File: config.mk
export PLATFORM = ihp-sg13g2
export DESIGN_NAME = dot_scan_controller_flat
export DESIGN_NICKNAME = d
export VERILOG_FILES = /design/src/rtl/dot_scan_controller_if.sv /design/src/rtl/dot_scan_controller.sv /design/src/flat_wrapper.sv
export SDC_FILE = /design/constraint.sdc
export NUM_CORES = 1
export LEC_CHECK = 0
export CAP_MARGIN = 15
export CORE_MARGIN = 35
export CORE_UTILIZATION = 62
export DETAILED_ROUTE_END_ITERATION = 10
export DONT_BUFFER_PORTS = 1
export GPL_TIMING_DRIVEN = 1
export PLACE_DENSITY = 0.87
export SLEW_MARGIN = 10
export SYNTH_ARGS = -nofsm -noshare
export SYNTH_HDL_FRONTEND = slang
export SYNTH_SLANG_ARGS = --single-unit
File: constraint.sdc
create_clock -name clock -period 1.3 [get_ports clock]
set_input_delay 0.13 -clock clock [delete_from_list [all_inputs] [get_ports clock]]
set_output_delay 0.13 -clock clock [all_outputs]
set_load 0.02 [all_outputs]
File: src/rtl/dot_scan_controller_if.sv
// Host/sequencer-facing signal bundle of the dot scan controller.
// The master side supplies control, configuration and the sequencer's firing inputs.
interface dot_scan_controller_if #(
    parameter int MEM_ADDRESS_LENGTH = 6,
    parameter int TIMER_BITS         = 16
);
    logic                          start;
    logic                          stop;
    logic [MEM_ADDRESS_LENGTH-1:0] row_limit;
    logic [MEM_ADDRESS_LENGTH-1:0] col_limit;
    logic                          row_col_cfg;
    logic [TIMER_BITS-1:0]         pulse_width;
    logic [TIMER_BITS-1:0]         gap_width;
    logic                          firing_bit;
    logic                          firing_data;
    logic [MEM_ADDRESS_LENGTH-1:0] row_select;
    logic [MEM_ADDRESS_LENGTH-1:0] col_select;
    logic                          row_col_select;
    logic                          drive_en;
    logic                          drive_pol;
    logic                          busy;
    logic                          done;

    modport master (
        output start, stop, row_limit, col_limit, row_col_cfg,
               pulse_width, gap_width, firing_bit, firing_data,
        input  row_select, col_select, row_col_select,
               drive_en, drive_pol, busy, done
    );

    modport slave (
        input  start, stop, row_limit, col_limit, row_col_cfg,
               pulse_width, gap_width, firing_bit, firing_data,
        output row_select, col_select, row_col_select,
               drive_en, drive_pol, busy, done
    );
endinterface

File: src/rtl/dot_scan_controller.sv
// Scan engine: walks a latched row/col rectangle, samples the dot sequencer in SETTLE,
// and turns each enabled dot into a timed drive pulse plus optional dead-time gap.
module dot_scan_controller #(
    parameter int MEM_LENGTH         = 48,
    parameter int MEM_ADDRESS_LENGTH = 6,
    parameter int TIMER_BITS         = 16
) (
    input logic                  clock,
    input logic                  reset,
    dot_scan_controller_if.slave bus
);
    localparam logic [MEM_ADDRESS_LENGTH-1:0] LAST_INDEX = MEM_ADDRESS_LENGTH'(MEM_LENGTH - 1);
    localparam logic [MEM_ADDRESS_LENGTH-1:0] ADDR_ONE   = MEM_ADDRESS_LENGTH'(1);
    localparam logic [TIMER_BITS-1:0]         TIMER_ONE  = TIMER_BITS'(1);

    typedef enum logic [2:0] {
        S_IDLE,
        S_SETTLE,
        S_FIRE,
        S_GAP,
        S_ADVANCE,
        S_DONE
    } state_t;

    state_t                        state;
    logic [TIMER_BITS-1:0]         timer;
    logic [MEM_ADDRESS_LENGTH-1:0] row_lim_q;
    logic [MEM_ADDRESS_LENGTH-1:0] col_lim_q;
    logic [TIMER_BITS-1:0]         pulse_q;
    logic [TIMER_BITS-1:0]         gap_q;

    always_ff @(posedge clock) begin
        if (reset) begin
            state              <= S_IDLE;
            timer              <= '0;
            row_lim_q          <= '0;
            col_lim_q          <= '0;
            pulse_q            <= '0;
            gap_q              <= '0;
            bus.row_select     <= '0;
            bus.col_select     <= '0;
            bus.row_col_select <= 1'b0;
            bus.drive_en       <= 1'b0;
            bus.drive_pol      <= 1'b0;
            bus.busy           <= 1'b0;
            bus.done           <= 1'b0;
        end else if (bus.stop && state != S_IDLE) begin
            // Abort cuts the pulse immediately; no done pulse is issued.
            state              <= S_IDLE;
            timer              <= '0;
            bus.row_select     <= '0;
            bus.col_select     <= '0;
            bus.row_col_select <= 1'b0;
            bus.drive_en       <= 1'b0;
            bus.busy           <= 1'b0;
            bus.done           <= 1'b0;
        end else begin
            case (state)
                S_IDLE: begin
                    bus.done <= 1'b0;
                    if (bus.start && !bus.stop) begin
                        row_lim_q          <= (bus.row_limit > LAST_INDEX) ? LAST_INDEX : bus.row_limit;
                        col_lim_q          <= (bus.col_limit > LAST_INDEX) ? LAST_INDEX : bus.col_limit;
                        pulse_q            <= (bus.pulse_width == '0) ? TIMER_ONE : bus.pulse_width;
                        gap_q              <= bus.gap_width;
                        bus.row_select     <= '0;
                        bus.col_select     <= '0;
                        bus.row_col_select <= bus.row_col_cfg;
                        bus.busy           <= 1'b1;
                        state              <= S_SETTLE;
                    end
                end
                S_SETTLE: begin
                    if (bus.firing_bit) begin
                        timer         <= pulse_q;
                        bus.drive_en  <= 1'b1;
                        bus.drive_pol <= bus.firing_data;
                        state         <= S_FIRE;
                    end else begin
                        state <= S_ADVANCE;
                    end
                end
                S_FIRE: begin
                    timer <= timer - TIMER_ONE;
                    if (timer == TIMER_ONE) begin
                        bus.drive_en <= 1'b0;
                        if (gap_q != '0) begin
                            timer <= gap_q;
                            state <= S_GAP;
                        end else begin
                            state <= S_ADVANCE;
                        end
                    end
                end
                S_GAP: begin
                    timer <= timer - TIMER_ONE;
                    if (timer == TIMER_ONE) begin
                        state <= S_ADVANCE;
                    end
                end
                S_ADVANCE: begin
                    if (bus.col_select < col_lim_q) begin
                        bus.col_select <= bus.col_select + ADDR_ONE;
                        state          <= S_SETTLE;
                    end else if (bus.row_select < row_lim_q) begin
                        bus.col_select <= '0;
                        bus.row_select <= bus.row_select + ADDR_ONE;
                        state          <= S_SETTLE;
                    end else begin
                        bus.row_select     <= '0;
                        bus.col_select     <= '0;
                        bus.row_col_select <= 1'b0;
                        bus.busy           <= 1'b0;
                        bus.done           <= 1'b1;
                        state              <= S_DONE;
                    end
                end
                S_DONE: begin
                    bus.done <= 1'b0;
                    state    <= S_IDLE;
                end
                default: begin
                    state <= S_IDLE;
                end
            endcase
        end
    end
endmodule

File: src/flat_wrapper.sv
// flat-port wrapper written by rule: the top's interface ports become plain ports
module dot_scan_controller_flat 
#(
    parameter int MEM_LENGTH         = 48,
    parameter int MEM_ADDRESS_LENGTH = 6,
    parameter int TIMER_BITS         = 16
)
  (clock, reset, bus_start, bus_stop, bus_row_limit, bus_col_limit, bus_row_col_cfg, bus_pulse_width, bus_gap_width, bus_firing_bit, bus_firing_data, bus_row_select, bus_col_select, bus_row_col_select, bus_drive_en, bus_drive_pol, bus_busy, bus_done);
  dot_scan_controller_if #(.MEM_ADDRESS_LENGTH(MEM_ADDRESS_LENGTH), .TIMER_BITS(TIMER_BITS)) bus_i ();
  input logic clock;
  input logic reset;
  input wire logic [$bits(bus_i.start)-1:0] bus_start;
  input wire logic [$bits(bus_i.stop)-1:0] bus_stop;
  input wire logic [$bits(bus_i.row_limit)-1:0] bus_row_limit;
  input wire logic [$bits(bus_i.col_limit)-1:0] bus_col_limit;
  input wire logic [$bits(bus_i.row_col_cfg)-1:0] bus_row_col_cfg;
  input wire logic [$bits(bus_i.pulse_width)-1:0] bus_pulse_width;
  input wire logic [$bits(bus_i.gap_width)-1:0] bus_gap_width;
  input wire logic [$bits(bus_i.firing_bit)-1:0] bus_firing_bit;
  input wire logic [$bits(bus_i.firing_data)-1:0] bus_firing_data;
  output wire logic [$bits(bus_i.row_select)-1:0] bus_row_select;
  output wire logic [$bits(bus_i.col_select)-1:0] bus_col_select;
  output wire logic [$bits(bus_i.row_col_select)-1:0] bus_row_col_select;
  output wire logic [$bits(bus_i.drive_en)-1:0] bus_drive_en;
  output wire logic [$bits(bus_i.drive_pol)-1:0] bus_drive_pol;
  output wire logic [$bits(bus_i.busy)-1:0] bus_busy;
  output wire logic [$bits(bus_i.done)-1:0] bus_done;
  assign bus_i.start = bus_start;
  assign bus_i.stop = bus_stop;
  assign bus_i.row_limit = bus_row_limit;
  assign bus_i.col_limit = bus_col_limit;
  assign bus_i.row_col_cfg = bus_row_col_cfg;
  assign bus_i.pulse_width = bus_pulse_width;
  assign bus_i.gap_width = bus_gap_width;
  assign bus_i.firing_bit = bus_firing_bit;
  assign bus_i.firing_data = bus_firing_data;
  assign bus_row_select = bus_i.row_select;
  assign bus_col_select = bus_i.col_select;
  assign bus_row_col_select = bus_i.row_col_select;
  assign bus_drive_en = bus_i.drive_en;
  assign bus_drive_pol = bus_i.drive_pol;
  assign bus_busy = bus_i.busy;
  assign bus_done = bus_i.done;
  dot_scan_controller #(.MEM_LENGTH(MEM_LENGTH), .MEM_ADDRESS_LENGTH(MEM_ADDRESS_LENGTH), .TIMER_BITS(TIMER_BITS)) u_core (.clock(clock), .reset(reset), .bus(bus_i));
endmodule
File: ihp-sg13g2_excerpts/config.mk
# Some lines of ihp-sg13g2/config.mk
# The design's config.mk overrides what is set with ?=.
export DONT_USE_CELLS += \
sg13g2_lgcp_1 \
sg13g2_sighold \
sg13g2_slgcp_1 \
sg13g2_dfrbp_2
export MIN_ROUTING_LAYER    ?= Metal2
export MAX_ROUTING_LAYER    ?= Metal5
File: ihp-sg13g2_excerpts/tech.lef
# Some lines of ihp-sg13g2/lef/sg13g2_tech.lef
LAYER Metal2
  TYPE ROUTING ;
  DIRECTION VERTICAL ;
  PITCH 0.48 ;
  WIDTH 0.20 ;
END Metal2
LAYER Metal3
  TYPE ROUTING ;
  DIRECTION HORIZONTAL ;
  PITCH 0.42 ;
  WIDTH 0.20 ;
END Metal3
LAYER Metal4
  TYPE ROUTING ;
  DIRECTION VERTICAL ;
  PITCH 0.48 ;
  WIDTH 0.20 ;
END Metal4
LAYER Metal5
  TYPE ROUTING ;
  DIRECTION HORIZONTAL ;
  PITCH 0.42 ;
  WIDTH 0.20 ;
END Metal5
# Some lines of ihp-sg13g2/lef/sg13g2_stdcell.lef
SITE CoreSite
  CLASS CORE ;
  SIZE 0.48 BY 3.78 ;
END CoreSite
File: ihp-sg13g2_excerpts/setRC.tcl
# Some lines of ihp-sg13g2/setRC.tcl
# Resistance in kohm and capacitance in pF, per um of wire. Final timing uses extracted values instead.
set_layer_rc -layer Metal2 -resistance 2.53519E-03 -capacitance 1.69121E-04
set_layer_rc -layer Metal3 -resistance 1.54329E-03 -capacitance 1.82832E-04
set_layer_rc -layer Metal4 -resistance 6.31424E-04 -capacitance 1.66454E-04
set_layer_rc -layer Metal5 -resistance 6.84051E-04 -capacitance 8.57431E-05
set_wire_rc -signal -resistance 2.07259E-03 -capacitance 1.73072E-04
set_wire_rc -clock -resistance 2.48603E-03 -capacitance 1.44812E-04
File: ihp-sg13g2_excerpts/cells.lib
/* An excerpt, not the whole library; the values are those that the flow read. Cells: for some kinds
   of gate, the type with the most instances after synthesis (run 1). It also covers part of the
   worst setup path after layout (run 1). Delay tables are given for some arcs of that path. The
   other tables are samples, cut to their first index points. Other cells, attributes and tables are
   omitted. */
/* ihp-sg13g2/lib/sg13g2_stdcell_typ_1p20V_25C.lib */
library (sg13g2_stdcell_typ_1p20V_25C) {
  delay_model : table_lookup;
  capacitive_load_unit (1,pf);
  leakage_power_unit : "1pW";
  time_unit : "1ns";
  voltage_unit : "1V";
  nom_temperature : 25;
  nom_voltage : 1.2;
  operating_conditions (sg13g2_stdcell_typ_1p20V_25C) {
    process : 1;
    temperature : 25;
    voltage : 1.2;
  }
  power_lut_template (POWER_7x7ds1) {
    variable_1 : input_transition_time;
    variable_2 : total_output_net_capacitance;
  }
  lu_table_template (TIMING_DELAY_7x7ds1) {
    variable_1 : input_net_transition;
    variable_2 : total_output_net_capacitance;
  }
  power_lut_template (passive_POWER_7x1ds1) {
    variable_1 : input_transition_time;
  }
  cell (sg13g2_a21oi_1) {
    area : 9.072;
    cell_leakage_power : 114.477;
    pin (Y) {
      direction : "output";
      function : "!((A1*A2)+B1)";
      max_capacitance : 0.3;
    }
    pin (A1) {
      direction : "input";
      capacitance : 0.00301392;
    }
    pin (A2) {
      direction : "input";
      capacitance : 0.00304949;
    }
    pin (B1) {
      direction : "input";
      capacitance : 0.00287829;
    }
  }
  cell (sg13g2_dfrbpq_1) {
    area : 48.9888;
    cell_leakage_power : 510.516;
    pin (Q) {
      direction : "output";
      function : "IQ";
      max_capacitance : 0.3;
      timing () {
        related_pin : "CLK";
        timing_sense : non_unate;
        timing_type : rising_edge;
        cell_fall (TIMING_DELAY_7x7ds1) {
          index_1 ("0.0186, 0.0966, 0.174, 0.3294, 0.6408, 1.263, 2.5074");
          index_2 ("0.001, 0.0234, 0.039, 0.0648, 0.108, 0.18, 0.3");
          values ( \
            "0.154285, 0.209118, 0.243731, 0.300859, 0.396453, 0.555453, 0.820278", \
            "0.191894, 0.246853, 0.281603, 0.338701, 0.434144, 0.593605, 0.857955", \
            "0.217177, 0.272107, 0.306819, 0.363899, 0.459339, 0.618299, 0.883161", \
            "0.253708, 0.308658, 0.343414, 0.400468, 0.495945, 0.654813, 0.919667", \
            "0.304544, 0.359502, 0.394272, 0.451322, 0.546755, 0.705678, 0.97054", \
            "0.373717, 0.428682, 0.463415, 0.520528, 0.615938, 0.774976, 1.03977", \
            "0.460282, 0.51517, 0.549932, 0.607023, 0.702482, 0.861511, 1.12629" \
          );
        }
      }
    }
    pin (CLK) {
      direction : "input";
      capacitance : 0.00276968;
      internal_power () {
        rise_power (passive_POWER_7x1ds1) {
          index_1 ("0.0186, 0.0966, 0.174");
          values ( \
            "0.0110468, 0.0106605, 0.0106869" \
          );
        }
      }
    }
    pin (D) {
      direction : "input";
      capacitance : 0.00141962;
    }
    pin (RESET_B) {
      direction : "input";
      capacitance : 0.00508666;
    }
    ff (IQ,IQN) {
      clear : "RESET_B'";
      clocked_on : "CLK";
      next_state : "D";
    }
  }
  cell (sg13g2_nand2_1) {
    area : 7.2576;
    cell_leakage_power : 81.2456;
    pin (Y) {
      direction : "output";
      function : "!(A*B)";
      max_capacitance : 0.3;
      internal_power () {
        related_pin : "B";
        rise_power (POWER_7x7ds1) {
          index_1 ("0.0186, 0.0966, 0.174");
          index_2 ("0.001, 0.0234, 0.039");
          values ( \
            "0.00191815, 0.00206323, 0.00203896", \
            "0.00176814, 0.00192937, 0.00193448", \
            "0.00188254, 0.00186873, 0.00190522" \
          );
        }
      }
    }
    pin (A) {
      direction : "input";
      capacitance : 0.00288593;
    }
    pin (B) {
      direction : "input";
      capacitance : 0.00297812;
    }
  }
  cell (sg13g2_nor2_1) {
    area : 7.2576;
    cell_leakage_power : 82.9235;
    pin (Y) {
      direction : "output";
      function : "!(A+B)";
      max_capacitance : 0.3;
    }
    pin (A) {
      direction : "input";
      capacitance : 0.00304068;
    }
    pin (B) {
      direction : "input";
      capacitance : 0.00291906;
    }
  }
  cell (sg13g2_nor2b_1) {
    area : 9.072;
    pin (Y) {
      direction : "output";
      function : "!(A+!B_N)";
      max_capacitance : 0.3;
      timing () {
        related_pin : "B_N";
        timing_sense : positive_unate;
        timing_type : combinational;
        cell_fall (TIMING_DELAY_7x7ds1) {
          index_1 ("0.0186, 0.0966, 0.174, 0.3294, 0.6408, 1.263, 2.5074");
          index_2 ("0.001, 0.0234, 0.039, 0.0648, 0.108, 0.18, 0.3");
          values ( \
            "0.0589287, 0.112919, 0.147915, 0.205441, 0.3015, 0.46138, 0.72774", \
            "0.0923238, 0.147495, 0.182569, 0.240117, 0.336242, 0.49602, 0.762228", \
            "0.113054, 0.169206, 0.204346, 0.261917, 0.358008, 0.517771, 0.78403", \
            "0.141796, 0.200574, 0.23575, 0.293502, 0.38953, 0.549345, 0.81555", \
            "0.180153, 0.243676, 0.279303, 0.336598, 0.432651, 0.592597, 0.858562", \
            "0.227179, 0.300972, 0.337455, 0.394904, 0.490573, 0.650177, 0.915576", \
            "0.280666, 0.371576, 0.412031, 0.471462, 0.567971, 0.728887, 0.994759" \
          );
        }
      }
    }
    pin (A) {
      direction : "input";
      capacitance : 0.00292348;
    }
    pin (B_N) {
      direction : "input";
      capacitance : 0.00226593;
    }
  }
}
After elaboration in Yosys (flattened, before gate mapping)
Index checks and enable logic that the tools add are counted.
W data, S select, Z words.
{ "word_totals": {"in_bits": 51, "reg_bits": 80} }
{ "op_classes": {"reduce_logical": 22, "mux": 33, "bitwise": 1, "eq_ne": 12, "magnitude_cmp": 4, "addsub": 3} }
{ "ops": {"columns": ["op", "n"], "rows": [
  ["$mux W16", 4],
  ["$pmux W16 S3", 1],
  ["$mux W6", 6],
  ["$pmux W6 S2", 2],
  ["$mux W3", 7],
  ["$reduce_and A3 Y1", 6],
  ["$eq A16 B1 Y1 const B", 1],
  ["$logic_not A16 Y1", 1],
  ["$reduce_bool A16 Y1", 1],
  ["$sub A16 B1 Y16 const B", 1],
  ["$pmux W3 S5", 1],
  ["$add A6 B1 Y6 const B", 2],
  ["$gt A6 B6 Y1 const B", 2],
  ["$lt A6 B6 Y1", 2],
  ["$mux W1", 8],
  ["$pmux W1 S2", 4],
  ["$eq A3 B2 Y1 const B", 2],
  ["$eq A3 B3 Y1 const B", 2],
  ["$ne A2 B1 Y1 const B", 3],
  ["$ne A2 B2 Y1 const B", 3],
  ["$reduce_bool A2 Y1", 3],
  ["$reduce_bool A3 Y1", 2],
  ["$reduce_and A2 Y1", 2],
  ["$reduce_and A4 Y1", 1],
  ["other kinds (6)", 8]
]} }

Longest topological paths before layout
Gate-level depths: netlist (run 1).
{ "depth": {"depth_word": 4, "depth_mapped": 9, "ltp_nobuf": 6} }

Worst setup path after synthesis (run 1)
No wires, ideal clock.
{ "synth_path": {"path_type": "register -> register", "from": "reg, netlist name u_core.bus.row_select[1]", "to": "reg, netlist name u_core.bus.busy", "arrival_time_ps": 1093, "required_time_ps": 1173, "stages_incl_launch_ff": 9, "n_path_buf": 2, "setup_slack_ps": 79, "path_cell_list": "dfrbpq_1 > buf_1 > nor2b_1 > nor4_1 > nor4_1 > nor4_1 > a22oi_1 > buf_2 > o21ai_1"} }
{ "synth_between": {"elab_chain_len": 3} }
{ "synth_rtl": {"columns": ["item", "line", "rtl"], "rows": [
  ["$lt A6 B6 Y1", "dot_scan_controller.sv:105", "end else if (bus.row_select < row_lim_q) begin"],
  ["$ne A2 B2 Y1 (no source line)", null, null],
  ["$reduce_and A4 Y1 (no source line)", null, null]
]} }
No other way between the ends.
A chain may end at the register's enable or synchronous reset.

Worst setup path in the final report (run 1)
{ "layout_path": {"from": "reg, netlist name u_core.bus.row_select[2]", "to": "reg, netlist name u_core.bus.row_col_select"} }
{ "layout_between": {"elab_chain_len": 3} }
{ "layout_rtl": {"columns": ["item", "line"], "rows": [
  ["$lt A6 B6 Y1", "dot_scan_controller.sv:105"],
  ["$ne A2 B2 Y1 (no source line)", null],
  ["$reduce_and A4 Y1 (no source line)", null]
]} }
No other way between the ends.

The excerpt's cells in the synthesized netlist (run 1)
{ "synth_cell_usage": {"columns": ["cell_type", "n", "total_area_um2"], "rows": [
  ["nand2_1", 90, 653.2],
  ["dfrbpq_1", 80, 3919.1],
  ["a21oi_1", 69, 626.0],
  ["nor2_1", 35, 254.0],
  ["nor2b_1", 8, 72.6],
  ["types not in the excerpt (31)", 228, 2365.6],
  ["total", 510, 7890.5]
]} }

Worst setup path after layout (run 1), arc by arc
Extracted parasitics: loads include the wires, and delays are computed at the effective capacitance, not at the whole load.
{ "layout_launch": {"path_type": "register -> register", "launch_clock_arrival_ns": 0.3404} }
{ "layout_path_arcs": {"columns": ["cell_type", "pins", "edge_in_out", "input_wire_delay_ns", "input_transition_ns", "output_load_pF", "arc_delay_ns"], "rows": [
  ["dfrbpq_1", "CLK->Q", "rise->fall", 0.0000, 0.0351, 0.0194, 0.2072],
  ["nor2b_1", "B_N->Y", "fall->fall", 0.0002, 0.0674, 0.0210, 0.1285],
  ["o21ai_1", "A2->Y", "fall->rise", 0.0003, 0.0852, 0.0228, 0.2424],
  ["nor4_2", "D->Y", "rise->fall", 0.0006, 0.2520, 0.0134, 0.0986],
  ["nor4_2", "B->Y", "fall->rise", 0.0003, 0.0846, 0.0168, 0.2228],
  ["a22oi_1", "B1->Y", "rise->fall", 0.0005, 0.1964, 0.0119, 0.1448],
  ["buf_4", "A->X", "fall->fall", 0.0002, 0.1141, 0.0457, 0.1366],
  ["o21ai_1", "A2->Y", "fall->rise", 0.0005, 0.0504, 0.0128, 0.1546]
]} }
{ "layout_path_end": {"arrival_time_ns": 1.6786, "required_time_ns": 1.4890, "setup_slack_ns": -0.1896} }

==> run metrics, run 1 <==
status finished, violations left; violated checks fanout limit, setup timing; CTS root buf buf_4; Pwr Density between 600 and 700 nW/um2; crit end category register; GRT overflow 0; Yosys warning count 1; RePlAce Congestion 0.505; DR pass1 iterations 5; n_taps 0; Core Area around 12000 um2; HP Class in -> reg; Final Setup Violations 23; antenna diode count 0; vias per cell 7.17; H-tree depth 4; Most used DFF post-synth dfrbpq_1; die span in x around 180 um; I/O Pins 68; Die Area approximately 33000 um2; Max Freq approximately 670 MHz; CTS sink count 80; initial DRC count 521; CP Launch Point u_core.bus.row_select[2]; Placed Area between 8000 and 9000 um2; DRT Metal2 WL 11.5 mm; worst slew pin tran 0.308 ns; post-layout util approximately 83%; largest net degree at the start of global routing 48; Wirelength per Cell approximately 35 um; Final HPWL DP roughly 14 mm; CP required around 1.5 ns; top cell type by total area after synthesis dfrbpq_1; startpoint types register; crit-path max cell delay ~0.24 ns; cts bufs inserted 17; Max Clock Skew between 0.008 and 0.009 ns; Chip Height 183 um; synthesized flop and latch total 80; final worst-path cycle share 115%; Max Root-Sink Buffers 2; Post-Syn Area per Cell about 15 um2; I/O Buffers 0; Starting Density ~64%; CP max-delay cell o21ai_1; max-cap viol count 0; CP Capture Point u_core.bus.row_col_select; share of cells above drive strength 1 between 10% and 20%; fin crit period 1.49 ns; Area Overhead vs Synth 28.9%; worst hold start bus_start; R2R cell count 7; Post-synth top cells 90 x nand2_1, 80 x dfrbpq_1, 69 x a21oi_1; Metal3 WL slightly above 9 mm; cells after synthesis between 500 and 600; CP max FO 8; first-pass GRT wire length slightly above 30 mm; Reg-to-Reg Start u_core.bus.row_select[2]; end of the worst register-to-register path u_core.bus.row_col_select; post-route ant nets 0; most numerous cell in the Yosys netlist nand2_1; vias in the first global route approximately 4400; Clk Latency, worst-skew pair between 0.3 and 0.4 ns; final WL 24.8 mm; maximum vdd drop 6.25 mV; initial antenna violation count 0; slew margin rel. a little under 90%; Post-Syn Area ~7900 um2; P_leak between 200 and 250 nW; Yosys cell types 36; Synth top area share 49.7%; Final Max Slew Viols 0; sequential area share after synthesis just under 50%; GR Util All Layers just over 8%; crit-path cells nor2b_1 -> o21ai_1 -> nor4_2 -> nor4_2 -> a22oi_1 -> buf_4 -> o21ai_1; DR WL Metal4 roughly 4.2 mm; max-fanout violation count 1; drc violations 0; nets 757; top post-synthesis cells by area dfrbpq_1 50%, nand2_1 8.3%, a21oi_1 7.9%; R2R Setup Slk -0.19 ns; via count between 5000 and 6000; post-route cell area 10200 um2; RSZ-0062 raised after global routing yes; Critical Path AT around 1.7 ns; Fin. Hold Viols 0; kind of critical path reg -> reg; dpl ws -0.0266 ns; CTS clk-pin slew, worst paths ~0.04 ns; row cnt 29; CTS tree done; worst setup margin -0.190 ns
==> routing by layer <==
metal   track usage, %  part of all wire (%)  vias up
Metal3            11.0                    36      528
Metal4           0.976                    17       29
Metal2            21.9                    46     2351
Metal5               0                  0.50        -
Metal1               -                     -     2137
==> state kept, by name, summed over array words and instances, names as in the netlist <==
signal	flops
u_core.state	3
u_core.timer	16
u_core.bus.done	1
u_core.row_lim_q	6
u_core.gap_q	16
u_core.bus.drive_en	1
u_core.bus.col_select	6
u_core.pulse_q	16
u_core.col_lim_q	6
u_core.bus.row_select	6
u_core.bus.busy	1
u_core.bus.row_col_select	1
u_core.bus.drive_pol	1
==> timing repair <==
| action | in CTS | in global routing |
|---|---|---|
| setup buffers | 0 | 11 |
| gates resized for setup | 1 | 42 |
| endpoints found under the setup margin | 8 | 38 |
| pin swaps | 0 | 26 |
| hold buffers | 48 | 0 |
| hold endpoints to repair | 47 | 0 |
==> area by class of cell <==
class | count | area (um2)
timing repair buffer | 132 | 1500
fill | 373 | 2140
multi-input combinational | 377 | 3670
clock buffer | 17 | 392
tie | 80 | 581
sequential | 80 | 3930
inverter | 18 | 99.8
==> critical path, delay by kind of cell, from the launching register on <==
family                 cells  cell delay, ns
buffers and inverters      1            0.14
flip-flops                 1            0.21
AO/OA/AOI/OAI              3            0.53
AND/OR/NAND/NOR            3            0.45
==> worst min path at each step <==
stage,cells after the start,slack (ns),endpoint
finish,2,0.006,u_core.state[1]
global route,3,-0.005,u_core.pulse_q[0]
floorplan,2,0.23,u_core.bus.row_col_select
global placement,1,0.21,u_core.col_lim_q[4]
CTS,3,0.002,u_core.pulse_q[0]
detailed placement,1,0.21,u_core.col_lim_q[5]
==> cell usage in the layout, fill, tap and decap left out, types with 11 or more instances in the layout <==
cell | Yosys | final
a21oi_1 | 69 | 62
buf_1 | 21 | 61
buf_2 | 3 | 16
buf_8 | 2 | 19
dfrbpq_1 | 80 | 75
dlygate4sd3_1 | 0 | 48
inv_1 | 18 | 17
nand2_1 | 90 | 89
nand2b_1 | 13 | 11
nor2_1 | 35 | 29
nor3_1 | 30 | 28
o21ai_1 | 32 | 32
tiehi | 1 | 80
==> per-stage QoR <==
step | TNS [ns] | total power [mW] | std cells | hold WS, ns
after floorplan | 0 | 4.71 | 589 | 0.233
after global placement | 0 | 5.00 | 621 | 0.207
after detailed placement | -0.0474 | 5.06 | 621 | 0.209
after CTS | 0 | 6.72 | 686 | 0.00212
after global routing | -3.38 | 7.27 | 704 | -0.00521
final | -1.57 | 7.10 | 704 | 0.00598
==> where the power goes <==
| part | switching (mW) | internal, mW |
|---|---|---|
| Combinational | 1.05 | 0.638 |
| Clock | 0.689 | 0.929 |
| Sequential | 0.150 | 3.65 |
| Total | 1.88 | 5.21 |
==> cells by family (layout without fill, tap and decap cells) <==
family / after synthesis / after routing / share of synthesized area [%]
buffers and inverters: 52 / 167 / 5.59
AO/OA/AOI/OAI: 122 / 122 / 15.0
flip-flops: 80 / 80 / 49.7
multiplexers: 3 / 3 / 0.690
XOR/XNOR: 12 / 12 / 2.21
AND/OR/NAND/NOR: 240 / 240 / 26.8
other: 1 / 80 / 0.0920
(Power assumes the default switching activity.)
==> run 2, diff against run 1 <==
CORE_ASPECT_RATIO = 1.2   (was default)
==> run 2 against run 1 <==
  * The run still ends with fanout limit, setup timing unresolved
  * First-iteration DRC count up 29%
  * Setup slack better by 0.0074 ns
  * Utilization up 2.8 points
  * Total power up 2.4%
  * Clock-buffer cell count unchanged
  * Combinational power up 10%
  * Worst hold slack better by 0.0013 ns
  * Non-clock buffer count up 14
  * Largest power group unchanged
==> run metrics, run 2 (same netlist as run 1, synthesis figures left out) <==
status finished, violations left; violated checks fanout limit, setup timing; most frequent cells in the layout 89 x nand2_1, 80 x tiehi, 75 x dfrbpq_1, 73 x buf_1, 60 x a21oi_1; startpoint types register; Pwr Density 707 nW/um2; final WL 26.3 mm; Starting Density about two thirds; Die Area between 30000 and 40000 um2; die span in x around 170 um; slew margin rel. between 80 and 90%; crit-path cells nor4_1 -> nand4_1 -> nor3_2 -> buf_8 -> buf_1 -> a221oi_1 -> a21oi_1; Critical Path AT between 1.5 and 2 ns; post-route ant nets 0; vias per cell 7.31; worst setup margin -0.182 ns; Placed Area about 8700 um2; Wirelength per Cell between 30 and 40 um; Core Area ~12000 um2; DR pass1 iterations 6; Metal3 WL 9.60 mm; initial DRC count about 670; Fin. Hold Viols 0; Final Max Slew Viols 0; Final Setup Violations 33; CTS root buf buf_4; GR Util All Layers 8.72%; Max Freq between 600 and 700 MHz; max-fanout violation count 1; share of cells above drive strength 1 ~11%; HP Class in -> reg; Area Overhead vs Synth 30.3%; Buf/Inv on CP 2; Clk Latency, worst-skew pair approximately 0.34 ns; antenna diode count 0; RSZ-0062 raised after global routing yes; P_leak 207 nW; first-pass GRT wire length about 33 mm; CTS clk-pin slew, worst paths 0.04 ns; vias in the first global route 4449; max-cap viol count 0; I/O Pins 68; H-tree depth 4; worst slew pin tran 0.274 ns; Max Clock Skew 0.00692 ns; most common cell after layout, fill and taps aside nand2_1; initial antenna violation count 0; CTS tree done; kind of critical path reg -> reg; CTS sink count 80; family with the most delay on the worst path simple AND/OR/NAND/NOR gates; crit-path max cell delay between 0.2 and 0.3 ns; fin crit period between 1 and 1.5 ns; I/O Buffers 0; n_taps 0; post-route cell area 10300 um2; crit end category register; row cnt 31; CP required approximately 1.5 ns; Final HPWL DP between 10 and 15 mm; largest net degree at the start of global routing 48; Chip Height roughly 190 um; worst hold slack 0.00724 ns; largest registers u_core.gap_q: 16 flops, u_core.pulse_q: 16 flops, u_core.timer: 16 flops; final worst-path cycle share 114%; CP max-delay cell nand4_1; maximum vdd drop between 9 and 10 mV; DRT Metal2 WL roughly 12 mm; FILL cells 321; nets a little under 800; CP max FO 6; GRT overflow 0; Setup TNS Final -3.50 ns; DR WL Metal4 4.62 mm; Max Root-Sink Buffers 2; RePlAce Congestion ~0.52; via count 5248; cts bufs inserted 17; drc violations 0
run 2: per-layer routing:
metal / part of all wire, % / track usage, % / up-vias
Metal1: - / - / 2159
Metal2: 45 / 24.1 / 2446
Metal3: 37 / 11.5 / 614
Metal4: 18 / 0.959 / 29
Metal5: 0.75 / 0 / -
run 2: area by class of cell:
class,instances,area (um2),share of cell area [%]
clock buffers,17,392,3.81
tie cells,80,581,5.65
multi-input cells,377,3650,35.5
repair buffers,146,1630,15.8
inverters,18,98.0,0.953
flip-flops and latches,80,3930,38.2
run 2: stage by stage:
step / instances / setup slack, ns / utilization (%) / power, mW
floorplan: 589 / 0.0795 / - / 4.71
global placement: 626 / 0.0177 / 72.0 / 4.99
detailed placement: 626 / -0.0854 / 72.0 / 5.05
CTS: 695 / 0.00450 / 82.1 / 6.74
global route: 718 / -0.265 / 85.4 / 7.45
finish: 718 / -0.182 / 85.4 / 7.27
run 2: tightest hold or removal path: stages:
cell and delay, ns:
nor4_1 0.03, nand4_1 0.06, a221oi_1 0.08
run 2: where the power goes:
group	switching (mW)	internal (mW)
sequential	0.147	3.65
combinational	1.11	0.736
clock	0.698	0.929
total	1.96	5.31
run 2: what timing repair did:
| item | in CTS | in global routing |
|---|---|---|
| setup buffers | 4 | 16 |
| hold endpoints to repair | 47 | 0 |
| pin swaps | 2 | 35 |
| endpoints found under the setup margin | 9 | 59 |
| resized for setup | 2 | 42 |
| hold buffers | 48 | 0 |
run 2: final timing paths:
check	cells past startpoint	startpoint	endpoint	slack, ns
hold / removal	3	bus_pulse_width[1]	u_core.pulse_q[0]	0.007
setup reg to reg	7	u_core.timer[13]	u_core.timer[7]	-0.18
hold reg to reg	2	u_core.pulse_q[12]	u_core.pulse_q[12]	0.31
setup / recovery	7	u_core.timer[13]	u_core.timer[7]	-0.18
==> run 3, diff against run 2 <==
CORE_UTILIZATION = 58   (was 62)
CTS_BUF_LIST = sg13g2_buf_2   (was default)
PLACE_DENSITY = default   (was 0.87)
PLACE_DENSITY_LB_ADDON = 0.12   (was default)
clock period = 1.2 ns   (was 1.3 ns; I/O delays follow)
==> run 3 against run 2 <==
  * The flow still finishes with violations (fanout limit, setup timing)
  * Register-to-register slack improved by 0.09 ns
  * Worst hold slack improved by 0.036 ns
  * Maximum frequency increased by 15%
  * Global-route usage decreased by 1.2 points
  * Critical path type unchanged
  * Highest routed layer unchanged
==> run metrics, run 3 (same netlist as run 1, synthesis figures left out) <==
RSZ-0062 raised after global routing yes; initial antenna violation count 0; n_taps 0; FILL cells roughly 550; CP max FO 8; slew margin rel. about 90%; CTS tree done; GRT overflow 0; Register Area slightly below 4000 um2; die span in x between 150 and 200 um; Final Max Slew Viols 0; DRT Metal2 WL roughly 11 mm; row cnt 33; Chip Height just under 200 um; CP max-delay cell dfrbpq_2; post-route cell area about 10000 um2; maximum vdd drop a little over 6 mV; vias per cell between 6 and 7; GR Util All Layers 7.51%; drc violations 0; R2R cell count 8; Final HPWL DP between 10 and 15 mm; CTS sink count 80; CTS clk-pin slew, worst paths 0.07 ns; worst slew pin tran between 0.2 and 0.3 ns; Die Area 34900 um2; Placed Area approximately 9000 um2; vias in the first global route around 4400; P_leak around 240 nW; antenna diode count 0; total power approximately 6.8 mW; largest registers u_core.gap_q: 16 flops, u_core.pulse_q: 16 flops, u_core.timer: 16 flops; Critical Path AT approximately 1.5 ns; DR WL Metal4 between 2 and 2.5 mm; most common cell after layout, fill and taps aside buf_1; Max Clock Skew about 0.013 ns; DR pass1 iterations 5; Metal3 WL between 7 and 8 mm; H-tree depth 4; Max Root-Sink Buffers 2; crit-path cells nand2b_1 -> a221oi_1 -> o21ai_1 -> a221oi_1 -> buf_4 -> a22oi_1 -> buf_4 -> o21ai_1; violated checks fanout limit, setup timing; cts bufs inserted 17; WHS Path Cells 2; crit end category register; final WL about 21 mm; Setup TNS Final -1.24 ns; CP Depth 8; most frequent cells in the layout 91 x buf_1, 89 x nand2_1, 80 x tiehi, 70 x dfrbpq_1, 59 x dlygate4sd3_1; Area Overhead vs Synth 33.0%; max-cap viol count 0; post-route ant nets 0; Fin. Hold Viols 0; CP required around 1.4 ns; crit-path max cell delay roughly 0.2 ns; area of the multi-input gates about 3700 um2; fin crit period roughly 1.3 ns; Max Freq 776 MHz; RePlAce Congestion 0.525; status finished, violations left; Buf/Inv on CP 2; I/O Buffers 0; final worst-path cycle share 107%; kind of critical path reg -> reg; initial DRC count between 400 and 500; Wirelength per Cell about 28 um; Pwr Density about 640 nW/um2; worst setup margin -0.0881 ns; startpoint types register; Core Area approximately 13000 um2; post-layout util 79.3%; CTS root buf buf_2; family with the most delay on the worst path compound AO/OA/AOI/OAI gates; first-pass GRT wire length 29.7 mm; max-fanout violation count 1; Starting Density between 50 and 60%; Clk Latency, worst-skew pair ~0.33 ns; HP Class in -> reg; via count between 4000 and 5000; share of cells above drive strength 1 between 10% and 20%; nets roughly 810; largest net degree at the start of global routing 48; I/O Pins between 60 and 70; Final Setup Violations 30
run 3: changes by cell type in the layout (fill, tap and decap cells not counted), sizes merged:
cell         change
buf             +25
dlygate4sd3     +11
run 3: final timing paths:
path	end	slack [ns]	from
max	u_core.bus.busy	-0.09	u_core.bus.col_select[1]
min	u_core.state[1]	0.04	bus_stop
min reg2reg	u_core.timer[8]	0.31	u_core.timer[8]
max reg2reg	u_core.bus.busy	-0.09	u_core.bus.col_select[1]
run 3: power by group:
| part | switching (mW) | total, mW | internal, mW |
|---|---|---|---|
| combinational | 1.05 | 1.85 | 0.807 |
| sequential | 0.133 | 4.06 | 3.92 |
| clock | 0.570 | 0.847 | 0.276 |
| total | 1.75 | 6.76 | 5.01 |
run 3: repair_timing:
action / 4_1_cts / 5_1_grt
setup buffers: 6 / 9
gates resized for setup: 15 / 43
hold buffers: 49 / 10
pin swaps: 27 / 28
endpoints found under the hold margin: 48 / 1
setup endpoints to repair: 28 / 77
run 3: area by class of cell:
class	count	share of cell area, %
Multi-Input combinational cell	377	35.5
Tie cell	80	5.53
Timing Repair Buffer	182	19.0
Sequential cell	80	37.5
Clock buffer	17	1.47
Inverter	18	0.986
run 3: metrics by stage:
step	worst slack, ns	cells	hold WS, ns
after CTS	-0.0745	727	0.00439
after global placement	-0.0356	655	0.205
final	-0.0881	754	0.0432
after floorplan	-0.00537	589	0.223
after global routing	-0.159	754	0.00230
after detailed placement	-0.111	655	0.218
run 3: routing by layer:
layer	part of all wire (%)	vias to the layer above	GRT usage, %
Metal2	54	2158	20.6
Metal1	-	2231	-
Metal5	0.20	-	0
Metal4	11	11	1.19
Metal3	35	330	9.54
run 3: worst reg2reg max path, stage delays in order, from the launching register on:
cell      delay (ns)
dfrbpq_2        0.20
nand2b_1        0.08
a221oi_1        0.15
o21ai_1         0.11
a221oi_1        0.15
buf_4           0.15
a22oi_1         0.10
buf_4           0.13
o21ai_1         0.09
